--- src/rtl/ecc_pkg.sv ---
// ============================================================================
// Module      : ecc_pkg
// Description : Shared width constant and state encoding for field arithmetic.
// Revision    : 1.0 - initial release
// ============================================================================
`default_nettype none

package ecc_pkg;

    localparam int ECC_N = 231;

    typedef enum logic [1:0] {
        IDLE = 2'd0,
        CALC = 2'd1,
        DONE = 2'd2
    } ecc_state_t;

endpackage

`default_nettype wire

--- src/rtl/mod_reduce_step.sv ---
// ============================================================================
// Module      : mod_reduce_step
// Description : Combinational reduction of a value below 3p into [0, p).
// Revision    : 1.0 - initial release
// ============================================================================
`default_nettype none

module mod_reduce_step #(
    parameter int n = 231
) (
    input  logic [n+1:0] x,
    input  logic [n-1:0] p,
    output logic [n-1:0] y
);

    logic [n+1:0] w_p_ext;
    logic [n+1:0] w_s1;
    logic         w_ge2;

    assign w_p_ext = {2'b00, p};
    assign w_s1    = (x >= w_p_ext) ? (x - w_p_ext) : x;
    assign w_ge2   = (w_s1 >= w_p_ext);
    // Final value is below p < 2^n, so the low n bits of the difference suffice.
    assign y       = w_ge2 ? (w_s1[n-1:0] - p) : w_s1[n-1:0];

endmodule

`default_nettype wire

--- src/rtl/modular_multiplier.sv ---
// ============================================================================
// Module      : modular_multiplier
// Description : Bit-serial MSB-first interleaved modular multiplier, R = A*B mod p.
// Revision    : 1.0 - initial release
// ============================================================================
`default_nettype none

module modular_multiplier
    import ecc_pkg::*;
#(
    parameter int n = ECC_N
) (
    input  logic         clk,
    input  logic         reset,
    input  logic         start,
    input  logic [n-1:0] p,
    input  logic [n-1:0] A,
    input  logic [n-1:0] B,
    output logic [n-1:0] R,
    output logic         busy,
    output logic         result_ready
);

    // Extra MSB flags the wrap past bit 0, giving one trailing cycle to publish R.
    localparam int c_CNT_W = $clog2(n) + 1;

    ecc_state_t           r_state;
    logic [n+1:0]         r_acc;
    logic [n-1:0]         r_p;
    logic [n-1:0]         r_a;
    logic [n-1:0]         r_b;
    logic [c_CNT_W-1:0]   r_cnt;

    logic [n+1:0]         w_dbl;
    logic [n+1:0]         w_sum;
    logic [n-1:0]         w_red;

    assign w_dbl = r_acc << 1;
    assign w_sum = w_dbl + (r_b[n-1] ? {2'b00, r_a} : {(n+2){1'b0}});

    mod_reduce_step #(
        .n (n)
    ) u_reduce (
        .x (w_sum),
        .p (r_p),
        .y (w_red)
    );

    always_ff @(posedge clk or negedge reset) begin
        if (!reset) begin
            r_state      <= IDLE;
            r_acc        <= '0;
            r_p          <= '0;
            r_a          <= '0;
            r_b          <= '0;
            r_cnt        <= '0;
            R            <= '0;
            busy         <= 1'b0;
            result_ready <= 1'b0;
        end else begin
            case (r_state)
                IDLE, DONE: begin
                    if (start) begin
                        r_p          <= p;
                        r_a          <= A;
                        r_b          <= B;
                        r_acc        <= '0;
                        r_cnt        <= c_CNT_W'(n - 1);
                        result_ready <= 1'b0;
                        busy         <= 1'b1;
                        r_state      <= CALC;
                    end
                end
                CALC: begin
                    if (r_cnt[c_CNT_W-1]) begin
                        R            <= r_acc[n-1:0];
                        result_ready <= 1'b1;
                        busy         <= 1'b0;
                        r_state      <= DONE;
                    end else begin
                        r_acc <= {2'b00, w_red};
                        r_b   <= r_b << 1;
                        r_cnt <= r_cnt - c_CNT_W'(1);
                    end
                end
                default: begin
                    r_state <= IDLE;
                end
            endcase
        end
    end

endmodule

`default_nettype wire

--- config.mk ---
export PLATFORM = asap7
export DESIGN_NAME = modular_multiplier
export DESIGN_NICKNAME = d
export VERILOG_FILES = /design/src/rtl/ecc_pkg.sv /design/src/rtl/mod_reduce_step.sv /design/src/rtl/modular_multiplier.sv
export SDC_FILE = /design/constraint.sdc
export NUM_CORES = 2
export LEC_CHECK = 0
export BUFFER_PORTS_ARGS = -buffer_cell BUFx2_ASAP7_75t_R
export CORE_MARGIN = 1
export CORE_UTILIZATION = 63
export CORNER = TC
export CTS_CLUSTER_SIZE = 25
export DETAILED_ROUTE_END_ITERATION = 10
export GPL_ROUTABILITY_DRIVEN = 0
export HOLD_SLACK_MARGIN = 10.0
export PLACE_DENSITY = 0.84
export SLEW_MARGIN = 30
export SYNTH_ARGS = -nofsm -noshare
export SYNTH_HDL_FRONTEND = slang
export SYNTH_HIERARCHICAL = 1
export SYNTH_MINIMUM_KEEP_SIZE = 0
export SYNTH_SLANG_ARGS = --single-unit
--- constraint.sdc ---
# times in ps, capacitances in fF
create_clock -name clk -period 1860 [get_ports clk]
set_input_delay 279 -clock clk [delete_from_list [all_inputs] [get_ports clk]]
set_output_delay 279 -clock clk [all_outputs]
set_load 2 [all_outputs]
--- asap7_excerpts/config.mk ---
# Some lines of asap7/config.mk
# The design's config.mk overrides what is set with ?=.
export DONT_USE_CELLS          = *x1p*_ASAP7* *xp*_ASAP7*
export DONT_USE_CELLS          += SDF* ICG*
export MIN_ROUTING_LAYER       ?= M2
export MIN_CLK_ROUTING_LAYER   ?= M4
export MAX_ROUTING_LAYER       ?= M7
--- asap7_excerpts/tech.lef ---
# Some lines of asap7/lef/asap7_tech_1x_201209.lef
LAYER M2
  TYPE ROUTING ;
  DIRECTION HORIZONTAL ;
  WIDTH 0.018 ;
  PITCH 0.045 0.036 ;
END M2
LAYER M3
  TYPE ROUTING ;
  DIRECTION VERTICAL ;
  PITCH 0.036 ;
  WIDTH 0.018 ;
END M3
LAYER M4
  TYPE ROUTING ;
  DIRECTION HORIZONTAL ;
  PITCH 0.048 ;
  WIDTH 0.024 ;
END M4
LAYER M5
  TYPE ROUTING ;
  DIRECTION VERTICAL ;
  PITCH 0.048 ;
  WIDTH 0.024 ;
END M5
LAYER M6
  TYPE ROUTING ;
  DIRECTION HORIZONTAL ;
  PITCH 0.064 ;
  WIDTH 0.032 ;
END M6
LAYER M7
  TYPE ROUTING ;
  DIRECTION VERTICAL ;
  PITCH 0.064 ;
  WIDTH 0.032 ;
  TYPE ROUTING ;
  DIRECTION VERTICAL ;
END M7
# Some lines of asap7/lef/asap7sc7p5t_28_R_1x_220121a.lef
SITE asap7sc7p5t
  CLASS CORE ;
  SIZE 0.054 BY 0.270 ;
END asap7sc7p5t
--- asap7_excerpts/setRC.tcl ---
# Some lines of asap7/setRC.tcl
# Resistance in kohm and capacitance in fF, per um of wire. Final timing uses extracted values instead.
set_layer_rc -layer M2 -resistance 4.62311E-02 -capacitance 1.84542E-01
set_layer_rc -layer M3 -resistance 3.63251E-02 -capacitance 1.53955E-01
set_layer_rc -layer M4 -resistance 2.03083E-02 -capacitance 1.89434E-01
set_layer_rc -layer M5 -resistance 1.93005E-02 -capacitance 1.71593E-01
set_layer_rc -layer M6 -resistance 1.18619E-02 -capacitance 1.76146E-01
set_layer_rc -layer M7 -resistance 1.25311E-02 -capacitance 1.47030E-01
set_wire_rc -signal -resistance 3.23151E-02 -capacitance 1.73323E-01
set_wire_rc -clock -resistance 5.13971E-02 -capacitance 1.44549E-01
--- asap7_excerpts/cells.lib ---
/* Parts of the Liberty data used for synthesis and timing (excerpt, values as in the source). It
   holds, for a selection of cell families, the type with the most total area after synthesis. Some
   cells of the worst setup path after layout are included. Some of that path's arcs have their
   delay table, with only the index points near the path's slews and loads. Where several tables fit
   an arc's edges, the slowest sets its delay; tables that set no delay on this path are left out.
   Units and nominal conditions, the same in each file, are given once. Other cells, attributes and
   tables are omitted. */
/* asap7/lib/NLDM/asap7sc7p5t_AO_RVT_TT_nldm_211120.lib.gz */
library (asap7sc7p5t_AO_RVT_TT_nldm_211120) {
  delay_model : table_lookup;
  capacitive_load_unit (1,ff);
  leakage_power_unit : "1pW";
  time_unit : "1ps";
  voltage_unit : "1V";
  input_threshold_pct_fall : 50;
  input_threshold_pct_rise : 50;
  nom_temperature : 25;
  nom_voltage : 0.7;
  output_threshold_pct_fall : 50;
  output_threshold_pct_rise : 50;
  slew_lower_threshold_pct_fall : 10;
  slew_lower_threshold_pct_rise : 10;
  slew_upper_threshold_pct_fall : 90;
  slew_upper_threshold_pct_rise : 90;
  operating_conditions (PVT_0P7V_25C) {
    process : 1;
    temperature : 25;
    voltage : 0.7;
  }
  lu_table_template (delay_template_7x7_x1) {
    variable_1 : input_net_transition;
    variable_2 : total_output_net_capacitance;
  }
  cell (AO21x1_ASAP7_75t_R) {
    area : 0.08748;
    leakage_power () {
      value : 121.333;
    }
    pin (Y) {
      direction : output;
      function : "(A1 * A2) + (B)";
      max_capacitance : 46.08;
    }
    pin (A1) {
      direction : input;
      capacitance : 0.556025;
      rise_capacitance : 0.556025;
      fall_capacitance : 0.547479;
    }
    pin (A2) {
      direction : input;
      capacitance : 0.57002;
      rise_capacitance : 0.57002;
      fall_capacitance : 0.56961;
    }
    pin (B) {
      direction : input;
      capacitance : 0.570737;
      rise_capacitance : 0.56451;
      fall_capacitance : 0.570737;
    }
  }
  cell (AO31x2_ASAP7_75t_R) {
    area : 0.23328;
    pin (Y) {
      direction : output;
      function : "(A1 * A2 * A3) + (B)";
      max_capacitance : 92.16;
      timing () {
        related_pin : "B";
        timing_sense : positive_unate;
        timing_type : combinational;
        when : "(A1 * A2 * !A3)";
        cell_fall (delay_template_7x7_x1) {
          index_1 ("20, 40");
          index_2 ("1.44, 2.88, 5.76");
          values ( \
            "24.5099, 27.5614, 32.8447", \
            "30.0059, 33.1622, 38.4905" \
          );
        }
      }
    }
    pin (A1) {
      direction : input;
      capacitance : 1.10756;
      rise_capacitance : 1.09548;
      fall_capacitance : 1.10756;
    }
    pin (A2) {
      direction : input;
      capacitance : 1.03094;
      rise_capacitance : 1.03094;
      fall_capacitance : 1.02899;
    }
    pin (A3) {
      direction : input;
      capacitance : 1.02065;
      rise_capacitance : 1.02065;
      fall_capacitance : 1.01781;
    }
    pin (B) {
      direction : input;
      capacitance : 0.911775;
      rise_capacitance : 0.911775;
      fall_capacitance : 0.910546;
    }
  }
}
/* asap7/lib/NLDM/asap7sc7p5t_OA_RVT_TT_nldm_211120.lib.gz */
library (asap7sc7p5t_OA_RVT_TT_nldm_211120) {
  lu_table_template (delay_template_7x7_x1) {
    variable_1 : input_net_transition;
    variable_2 : total_output_net_capacitance;
  }
  cell (OA211x2_ASAP7_75t_R) {
    area : 0.11664;
    pin (Y) {
      direction : output;
      function : "(A1 * B * C) + (A2 * B * C)";
      max_capacitance : 92.16;
      timing () {
        related_pin : "A1";
        timing_sense : positive_unate;
        timing_type : combinational;
        cell_fall (delay_template_7x7_x1) {
          index_1 ("20, 40, 80");
          index_2 ("1.44, 2.88");
          values ( \
            "35.2463, 39.199", \
            "40.2139, 44.1153", \
            "48.3965, 52.5205" \
          );
        }
      }
    }
    pin (A1) {
      direction : input;
      capacitance : 0.488092;
      rise_capacitance : 0.483123;
      fall_capacitance : 0.488092;
    }
    pin (A2) {
      direction : input;
      capacitance : 0.516908;
      rise_capacitance : 0.516651;
      fall_capacitance : 0.516908;
    }
    pin (B) {
      direction : input;
      capacitance : 0.393812;
      rise_capacitance : 0.393812;
      fall_capacitance : 0.387549;
    }
    pin (C) {
      direction : input;
      capacitance : 0.404454;
      rise_capacitance : 0.404454;
      fall_capacitance : 0.395856;
    }
  }
  cell (OA21x2_ASAP7_75t_R) {
    area : 0.10206;
    leakage_power () {
      value : 177.822;
    }
    pin (Y) {
      direction : output;
      function : "(A1 * B) + (A2 * B)";
      max_capacitance : 92.16;
    }
    pin (A1) {
      direction : input;
      capacitance : 0.554684;
      rise_capacitance : 0.547145;
      fall_capacitance : 0.554684;
    }
    pin (A2) {
      direction : input;
      capacitance : 0.584891;
      rise_capacitance : 0.583924;
      fall_capacitance : 0.584891;
    }
    pin (B) {
      direction : input;
      capacitance : 0.572654;
      rise_capacitance : 0.572654;
      fall_capacitance : 0.565111;
    }
  }
}
/* asap7/lib/NLDM/asap7sc7p5t_SEQ_RVT_TT_nldm_220123.lib */
library (asap7sc7p5t_SEQ_RVT_TT_nldm_220123) {
  lu_table_template (delay_template_7x7) {
    variable_1 : input_net_transition;
    variable_2 : total_output_net_capacitance;
  }
  cell (DFFASRHQNx1_ASAP7_75t_R) {
    area : 0.37908;
    leakage_power () {
      value : 288.555;
    }
    pin (QN) {
      direction : output;
      function : "IQN";
      max_capacitance : 46.08;
      timing () {
        related_pin : "CLK";
        timing_sense : non_unate;
        timing_type : rising_edge;
        cell_fall (delay_template_7x7) {
          index_1 ("20, 40");
          index_2 ("1.44, 2.88");
          values ( \
            "63.2169, 72.3062", \
            "68.8819, 77.9739" \
          );
        }
      }
    }
    pin (CLK) {
      direction : input;
      capacitance : 0.462899;
      rise_capacitance : 0.462899;
      fall_capacitance : 0.461096;
    }
    pin (D) {
      direction : input;
      capacitance : 0.561679;
      rise_capacitance : 0.561679;
      fall_capacitance : 0.558755;
    }
    pin (RESETN) {
      direction : input;
      capacitance : 0.73979;
      rise_capacitance : 0.73979;
      fall_capacitance : 0.737324;
    }
    pin (SETN) {
      direction : input;
      capacitance : 1.07945;
      rise_capacitance : 1.07724;
      fall_capacitance : 1.07945;
    }
    ff (IQN,IQNN) {
      clear : "!SETN";
      clocked_on : "CLK";
      next_state : "!D";
      preset : "!RESETN";
    }
  }
}
/* asap7/lib/NLDM/asap7sc7p5t_SIMPLE_RVT_TT_nldm_211120.lib.gz */
library (asap7sc7p5t_SIMPLE_RVT_TT_nldm_211120) {
  lu_table_template (delay_template_7x7_x1) {
    variable_1 : input_net_transition;
    variable_2 : total_output_net_capacitance;
  }
  cell (AND3x1_ASAP7_75t_R) {
    area : 0.08748;
    pin (Y) {
      direction : output;
      function : "(A * B * C)";
      max_capacitance : 46.08;
      timing () {
        related_pin : "C";
        timing_sense : positive_unate;
        timing_type : combinational;
        cell_fall (delay_template_7x7_x1) {
          index_1 ("10, 20");
          index_2 ("0.72, 1.44, 2.88, 5.76");
          values ( \
            "17.0598, 19.7513, 24.6789, 34.1354", \
            "20.4921, 23.1757, 28.1149, 37.596" \
          );
        }
      }
    }
    pin (A) {
      direction : input;
      capacitance : 0.589755;
      rise_capacitance : 0.589102;
      fall_capacitance : 0.589755;
    }
    pin (B) {
      direction : input;
      capacitance : 0.553015;
      rise_capacitance : 0.553015;
      fall_capacitance : 0.541101;
    }
    pin (C) {
      direction : input;
      capacitance : 0.55229;
      rise_capacitance : 0.55229;
      fall_capacitance : 0.539277;
    }
  }
  cell (OR3x1_ASAP7_75t_R) {
    area : 0.08748;
    pin (Y) {
      direction : output;
      function : "(A) + (B) + (C)";
      max_capacitance : 46.08;
      timing () {
        related_pin : "B";
        timing_sense : positive_unate;
        timing_type : combinational;
        cell_fall (delay_template_7x7_x1) {
          index_1 ("5, 10, 20");
          index_2 ("0.72, 1.44");
          values ( \
            "27.4302, 31.0292", \
            "28.5706, 32.1562", \
            "30.9661, 34.5532" \
          );
        }
      }
    }
    pin (A) {
      direction : input;
      capacitance : 0.591509;
      rise_capacitance : 0.591509;
      fall_capacitance : 0.589412;
    }
    pin (B) {
      direction : input;
      capacitance : 0.553062;
      rise_capacitance : 0.541743;
      fall_capacitance : 0.553062;
    }
    pin (C) {
      direction : input;
      capacitance : 0.553348;
      rise_capacitance : 0.540973;
      fall_capacitance : 0.553348;
    }
  }
  cell (XNOR2x2_ASAP7_75t_R) {
    area : 0.16038;
    leakage_power () {
      value : 236.537;
    }
    pin (Y) {
      direction : output;
      function : "(A * B) + (!A * !B)";
      max_capacitance : 92.16;
    }
    pin (A) {
      direction : input;
      capacitance : 0.972655;
      rise_capacitance : 0.968393;
      fall_capacitance : 0.972655;
    }
    pin (B) {
      direction : input;
      capacitance : 0.940348;
      rise_capacitance : 0.940348;
      fall_capacitance : 0.83577;
    }
  }
}
# Use of the excerpt's cells after synthesis
[synth_cells_by_type]
columns = ["lib_cell", "count", "total_area_um2"]
rows = [
  ["DFFASRHQNx1", 1168, 442.765],
  ["XNOR2x2", 1753, 281.146],
  ["OA21x2", 1985, 202.589],
  ["AO21x1", 1749, 153.003],
  ["AND3x1", 1143, 99.990],
  ["OR3x1", 863, 75.495],
  ["OA211x2", 458, 53.421],
  ["AO31x2", 137, 31.959],
  ["types not in the excerpt (41)", 9762, 881.755],
  ["total", 19018, 2222.123],
]

# Slew, load and delay along the final worst setup path
# Loads are pin plus wire capacitance. Wire resistance can move a delay away from a plain table lookup.
[layout_path_start]
kind = "flip-flop to flip-flop"
launch_clk_at_ps = 132.0
[layout_path_arcs]
columns = ["lib_cell", "pins", "edge_in_out", "wire_delay_in_ps", "input_transition_ps", "load_fF", "cell_delay_ps", "t_out_ps"]
rows = [
  ["DFFASRHQNx1", "CLK to QN", "rise to fall", 0.0, 20.9, 2.82, 72.1, 204.1],
  ["BUFx6f", "A to Y", "fall to fall", 0.1, 38.0, 16.62, 33.9, 238.2],
  ["BUFx10", "A to Y", "fall to fall", 5.0, 30.5, 40.02, 38.2, 281.4],
  ["BUFx10", "A to Y", "fall to fall", 21.2, 75.2, 89.75, 50.8, 353.3],
  ["OR5x1", "A to Y", "fall to fall", 45.4, 159.5, 0.61, 66.6, 465.3],
  ["AND3x1", "C to Y", "fall to fall", 0.0, 17.8, 2.39, 25.5, 490.9],
  ["OR2x2", "A to Y", "fall to fall", 0.3, 20.0, 2.55, 29.7, 520.9],
  ["OR3x1", "C to Y", "fall to fall", 0.5, 15.4, 2.41, 37.7, 559.1],
  ["OR2x2", "A to Y", "fall to fall", 0.3, 24.2, 3.70, 33.1, 592.5],
  ["OR3x1", "C to Y", "fall to fall", 0.3, 19.4, 1.86, 36.3, 629.1],
  ["OR3x1", "C to Y", "fall to fall", 0.1, 20.5, 1.31, 34.2, 663.4],
  ["OA21x2", "A1 to Y", "fall to fall", 0.1, 16.0, 0.72, 24.9, 688.3],
  ["[... 20 more ...]", "n/a", "n/a", "n/a", "n/a", "n/a", "n/a", "n/a"],
  ["AO31x2", "B to Y", "fall to fall", 0.3, 25.5, 1.84, 26.8, 1616.7],
  ["AND3x1", "C to Y", "fall to fall", 0.3, 11.1, 3.12, 25.6, 1642.6],
  ["OA21x2", "A2 to Y", "fall to fall", 0.6, 25.3, 3.30, 34.0, 1677.3],
  ["OR3x1", "B to Y", "fall to fall", 0.4, 18.1, 0.53, 29.5, 1707.2],
  ["OA211x2", "B to Y", "fall to fall", 0.0, 10.6, 3.18, 41.5, 1748.8],
  ["OA21x2", "A1 to Y", "fall to fall", 0.7, 21.9, 2.93, 31.4, 1780.9],
  ["OA21x2", "A1 to Y", "fall to fall", 0.5, 16.8, 3.87, 31.9, 1813.3],
  ["OA211x2", "A1 to Y", "fall to fall", 1.0, 20.6, 1.58, 35.8, 1850.0],
  ["XNOR2x1", "B to Y", "fall to rise", 0.1, 15.8, 1.87, 17.6, 1867.7],
  ["AND2x2", "B to Y", "rise to rise", 0.5, 31.7, 1.54, 27.3, 1895.4],
  ["XNOR2x1", "B to Y", "rise to rise", 0.1, 14.7, 0.65, 21.4, 1916.9],
  ["AO21x1", "A1 to Y", "rise to rise", 0.0, 19.5, 0.83, 20.4, 1937.3],
]
[layout_capture]
t_arrival_ps = 1937.4
required_time_ps = 1958.4
path_slack_ps = 20.9

==> impl_metrics.tcl <==
set metrics [dict create \
    run_status "finished clean" \
    via_per_inst 9.33 \
    drv_slew 0 \
    diodes 0 \
    min_from "r_b[140]$_DFFE_PN0P_" \
    grt_pass1_wl_microns 107000 \
    fin_tns_setup_ps 0 \
    drive_gt1_share_pct 42.5 \
    finalSetupViolCount 0 \
    vias 195000 \
    fin_crit_ps 1839 \
    cts-resized-gates 0 \
    hold_depth 1 \
    fmax_mhz 544 \
    wl_per_cell_microns 3.81 \
    wl_m3_microns 37200 \
    end_kind "flip-flop" \
    ant_nets 0 \
    path_class "flip-flop to flip-flop" \
    top_layer_used "M7" \
    hold_path.class "flip-flop to flip-flop" \
    cpMaxStageDelayCell "BUFx3" \
    drcViolationCount 0 \
    path_max_fanout 101 \
    rr_startpoint "r_b[230]$_DFFE_PN0P_" \
    regToRegEndpoint "r_acc[219]$_DFFE_PN0P_" \
    synth_cell_types 49 \
    maxSlewHeadroom_pct 16.4 \
    worst_slack_ps 20.9 \
    path_buf_inv 5 \
    clk_latency_ps 133 \
    drtIter0Drc 5598 \
    rows 219 \
    seq_area_frac_synth_pct 19.9 \
    syn2layout_area_growth_pct 5.46 \
    wl_m2_microns 18800 \
    yosys_warnings 33 \
    tightest_slew_ps 267 \
    whs_endpoint "r_b[140]$_DFFE_PN0P_" \
    fill_cells 19300 \
    cts_tree "built" \
    clock_skew_ps 18.8 \
    root_buffer "BUFx16f" \
    dieArea_sq_mm 0.00377 \
    rsz0062_at_grt "no" \
    numCtsBuffers 75 \
    cts.clk_slew.worst_paths_ps 21 \
    r2r_setup_slack_ps 21 \
    pre_cts_ws_ps 107 \
    h-tree-depth 3 \
    postSynthCellCount 19000 \
    clkSinkCount 1168 \
    cts_buffer_depth 4 \
    final_nets 20900 \
    core_area_sq_mm 0.00351 \
    hold_viol 0 \
    finalCritPeriodShare_pct 98.9 \
    critPathTopFamily "simple AND/OR/NAND/NOR gates" \
    grt_pass1_vias 164000 \
    io_pins 929 \
    startpoint_type "flip-flop" \
    wl_m4_microns 12300 \
    synth.avg_cell_area_sq_um 0.117 \
    fp.dieH_microns 61.4 \
    place.detailed.hpwl_microns 67400 \
    grtUsageTotal_pct 23.9 \
    maxCapViolations 0 \
    worstPathArrival_ps 1937 \
    dpl_cell_area_sq_mm 0.00229 \
    drt-total-wl_microns 79600 \
    slowest_delay_ps 74 \
    syn_area_sq_mm 0.00222 \
    required_ps 1958 \
    fp.dieW_microns 61.4 \
    initial_core_util_pct 63.3 \
    place.port_buffers 928 \
    crit_top_cell "OA21x2" \
    grt_max_degree 152 \
    grt.overflow.total 0 \
    worstRegToRegCells 43 \
    design_area_sq_mm 0.00234 \
    dr.pass1.iters 6 \
    synth_seq_cells 1168 \
]
logic make-up after synthesis:
family,Yosys count,synth area share [%]
XOR/XNOR,1886,13.6
adder cells (fa/ha/maj),542,3.21
AND/OR/NAND/NOR,6851,27.7
buffers and inverters,2847,7.32
other,1,0.00197
flip-flops,1168,19.9
AO/OA/AOI/OAI,5723,28.2
cells in the mapped netlist (all sizes together):
cell	instances	area, sq um
AND2	1189	104
AND3	1143	100
AND4	120	12.2
AND5	13	1.69
AO21	1753	153
AO211	43	10.0
AO22	34	4.46
AO221	117	17.1
AO222	3	0.525
AO31	137	32.0
AO32	132	15.4
AOI21	643	75.0
AOI211	32	5.60
AOI22	14	2.04
AOI221	31	6.33
BUF	1196	90.3
DFFASRHQN	1168	443
FA	2	0.408
INV	1651	72.3
MAJ	540	70.9
NAND2	1163	102
NAND3	26	4.17
NOR2	742	64.9
NOR3	24	3.85
OA21	1985	203
OA211	458	53.4
OA22	16	2.33
OA221	17	3.97
OA222	6	1.05
OA31	48	10.5
OA33	33	4.81
OAI21	215	25.1
OAI22	6	0.875
OR2	1031	90.2
OR3	863	75.5
OR4	351	35.8
OR5	186	21.7
TIEHI	1	0.0437
XNOR2	1801	290
XOR2	85	13.6
worst max-delay path by stage:
stage / from / endpoint / slack (ps) / cells after the start
CTS: r_b[230]$_DFFE_PN0P_ / r_acc[212]$_DFFE_PN0P_ / 88 / 49
detailed placement: r_b[230]$_DFFE_PN0P_ / r_acc[212]$_DFFE_PN0P_ / 107 / 49
finish: r_b[230]$_DFFE_PN0P_ / r_acc[219]$_DFFE_PN0P_ / 21 / 43
global route: r_b[230]$_DFFE_PN0P_ / r_acc[212]$_DFFE_PN0P_ / 35 / 48
floorplan: r_b[230]$_DFFE_PN0P_ / r_acc[208]$_DFFE_PN0P_ / 353 / 49
global placement: r_b[230]$_DFFE_PN0P_ / r_acc[212]$_DFFE_PN0P_ / 114 / 49
layout make-up:
cell class	count	area (sq um)	area share (%)
tap	659	19.2	0.820
clock inverter	31	5.29	0.226
tie	1168	51.1	2.18
sequential	1168	443	18.9
timing repair buffer	1129	101	4.31
inverter	1651	72.4	3.09
clock buffer	98	35.2	1.50
multi-input combinational	15000	1620	69.0
per-layer routing:
metal  global-route usage (%)  vias up
M2                       42.5   103000
M7                       1.10        -
M6                      0.152      116
M1                          -    66700
M4                       8.02     4235
M3                       47.9    20300
M5                       19.2      259
cell usage in the layout (no fill, tap or decap), types with 132 or more instances in the layout:
cell type,instances
OA21x2,1985
XNOR2x2,1753
AO21x1,1749
INVx1,1645
AND2x2,1189
DFFASRHQNx1,1168
TIEHIx1,1168
NAND2x1,1163
AND3x1,1143
OR2x2,1031
BUFx2,936
OR3x1,863
NOR2x1,742
AOI21x1,643
MAJx2,540
OA211x2,458
OR4x1,351
OAI21x1,215
OR5x1,186
AO31x2,137
AO32x1,132
metrics by stage:
stage | hold WS (ps) | cells | utilization (%)
final | 56.3 | 20900 | 66.8
after global placement | 56.2 | 20700 | 65.2
after detailed placement | 56.9 | 20800 | 65.3
after CTS | 56.6 | 20900 | 66.5
after global routing | 57.4 | 20900 | 66.8
after floorplan | 55.1 | 20200 | -
flip-flops by register name, indices dropped and copies added (netlist names):
name and cells:
r_b 231, busy 1, r_state 2, R 231, r_cnt 9, r_a 231, r_acc 231, r_p 231
result_ready 1
repair_timing:
action / in CTS / in global routing
endpoints found under the setup margin: 0 / 2
hold buffers: 0 / 0
setup buffers: 0 / 1
Power is left out: the tool's default activity adds up to more than one toggle a clock period on the data nets, which glitch-free logic cannot reach.
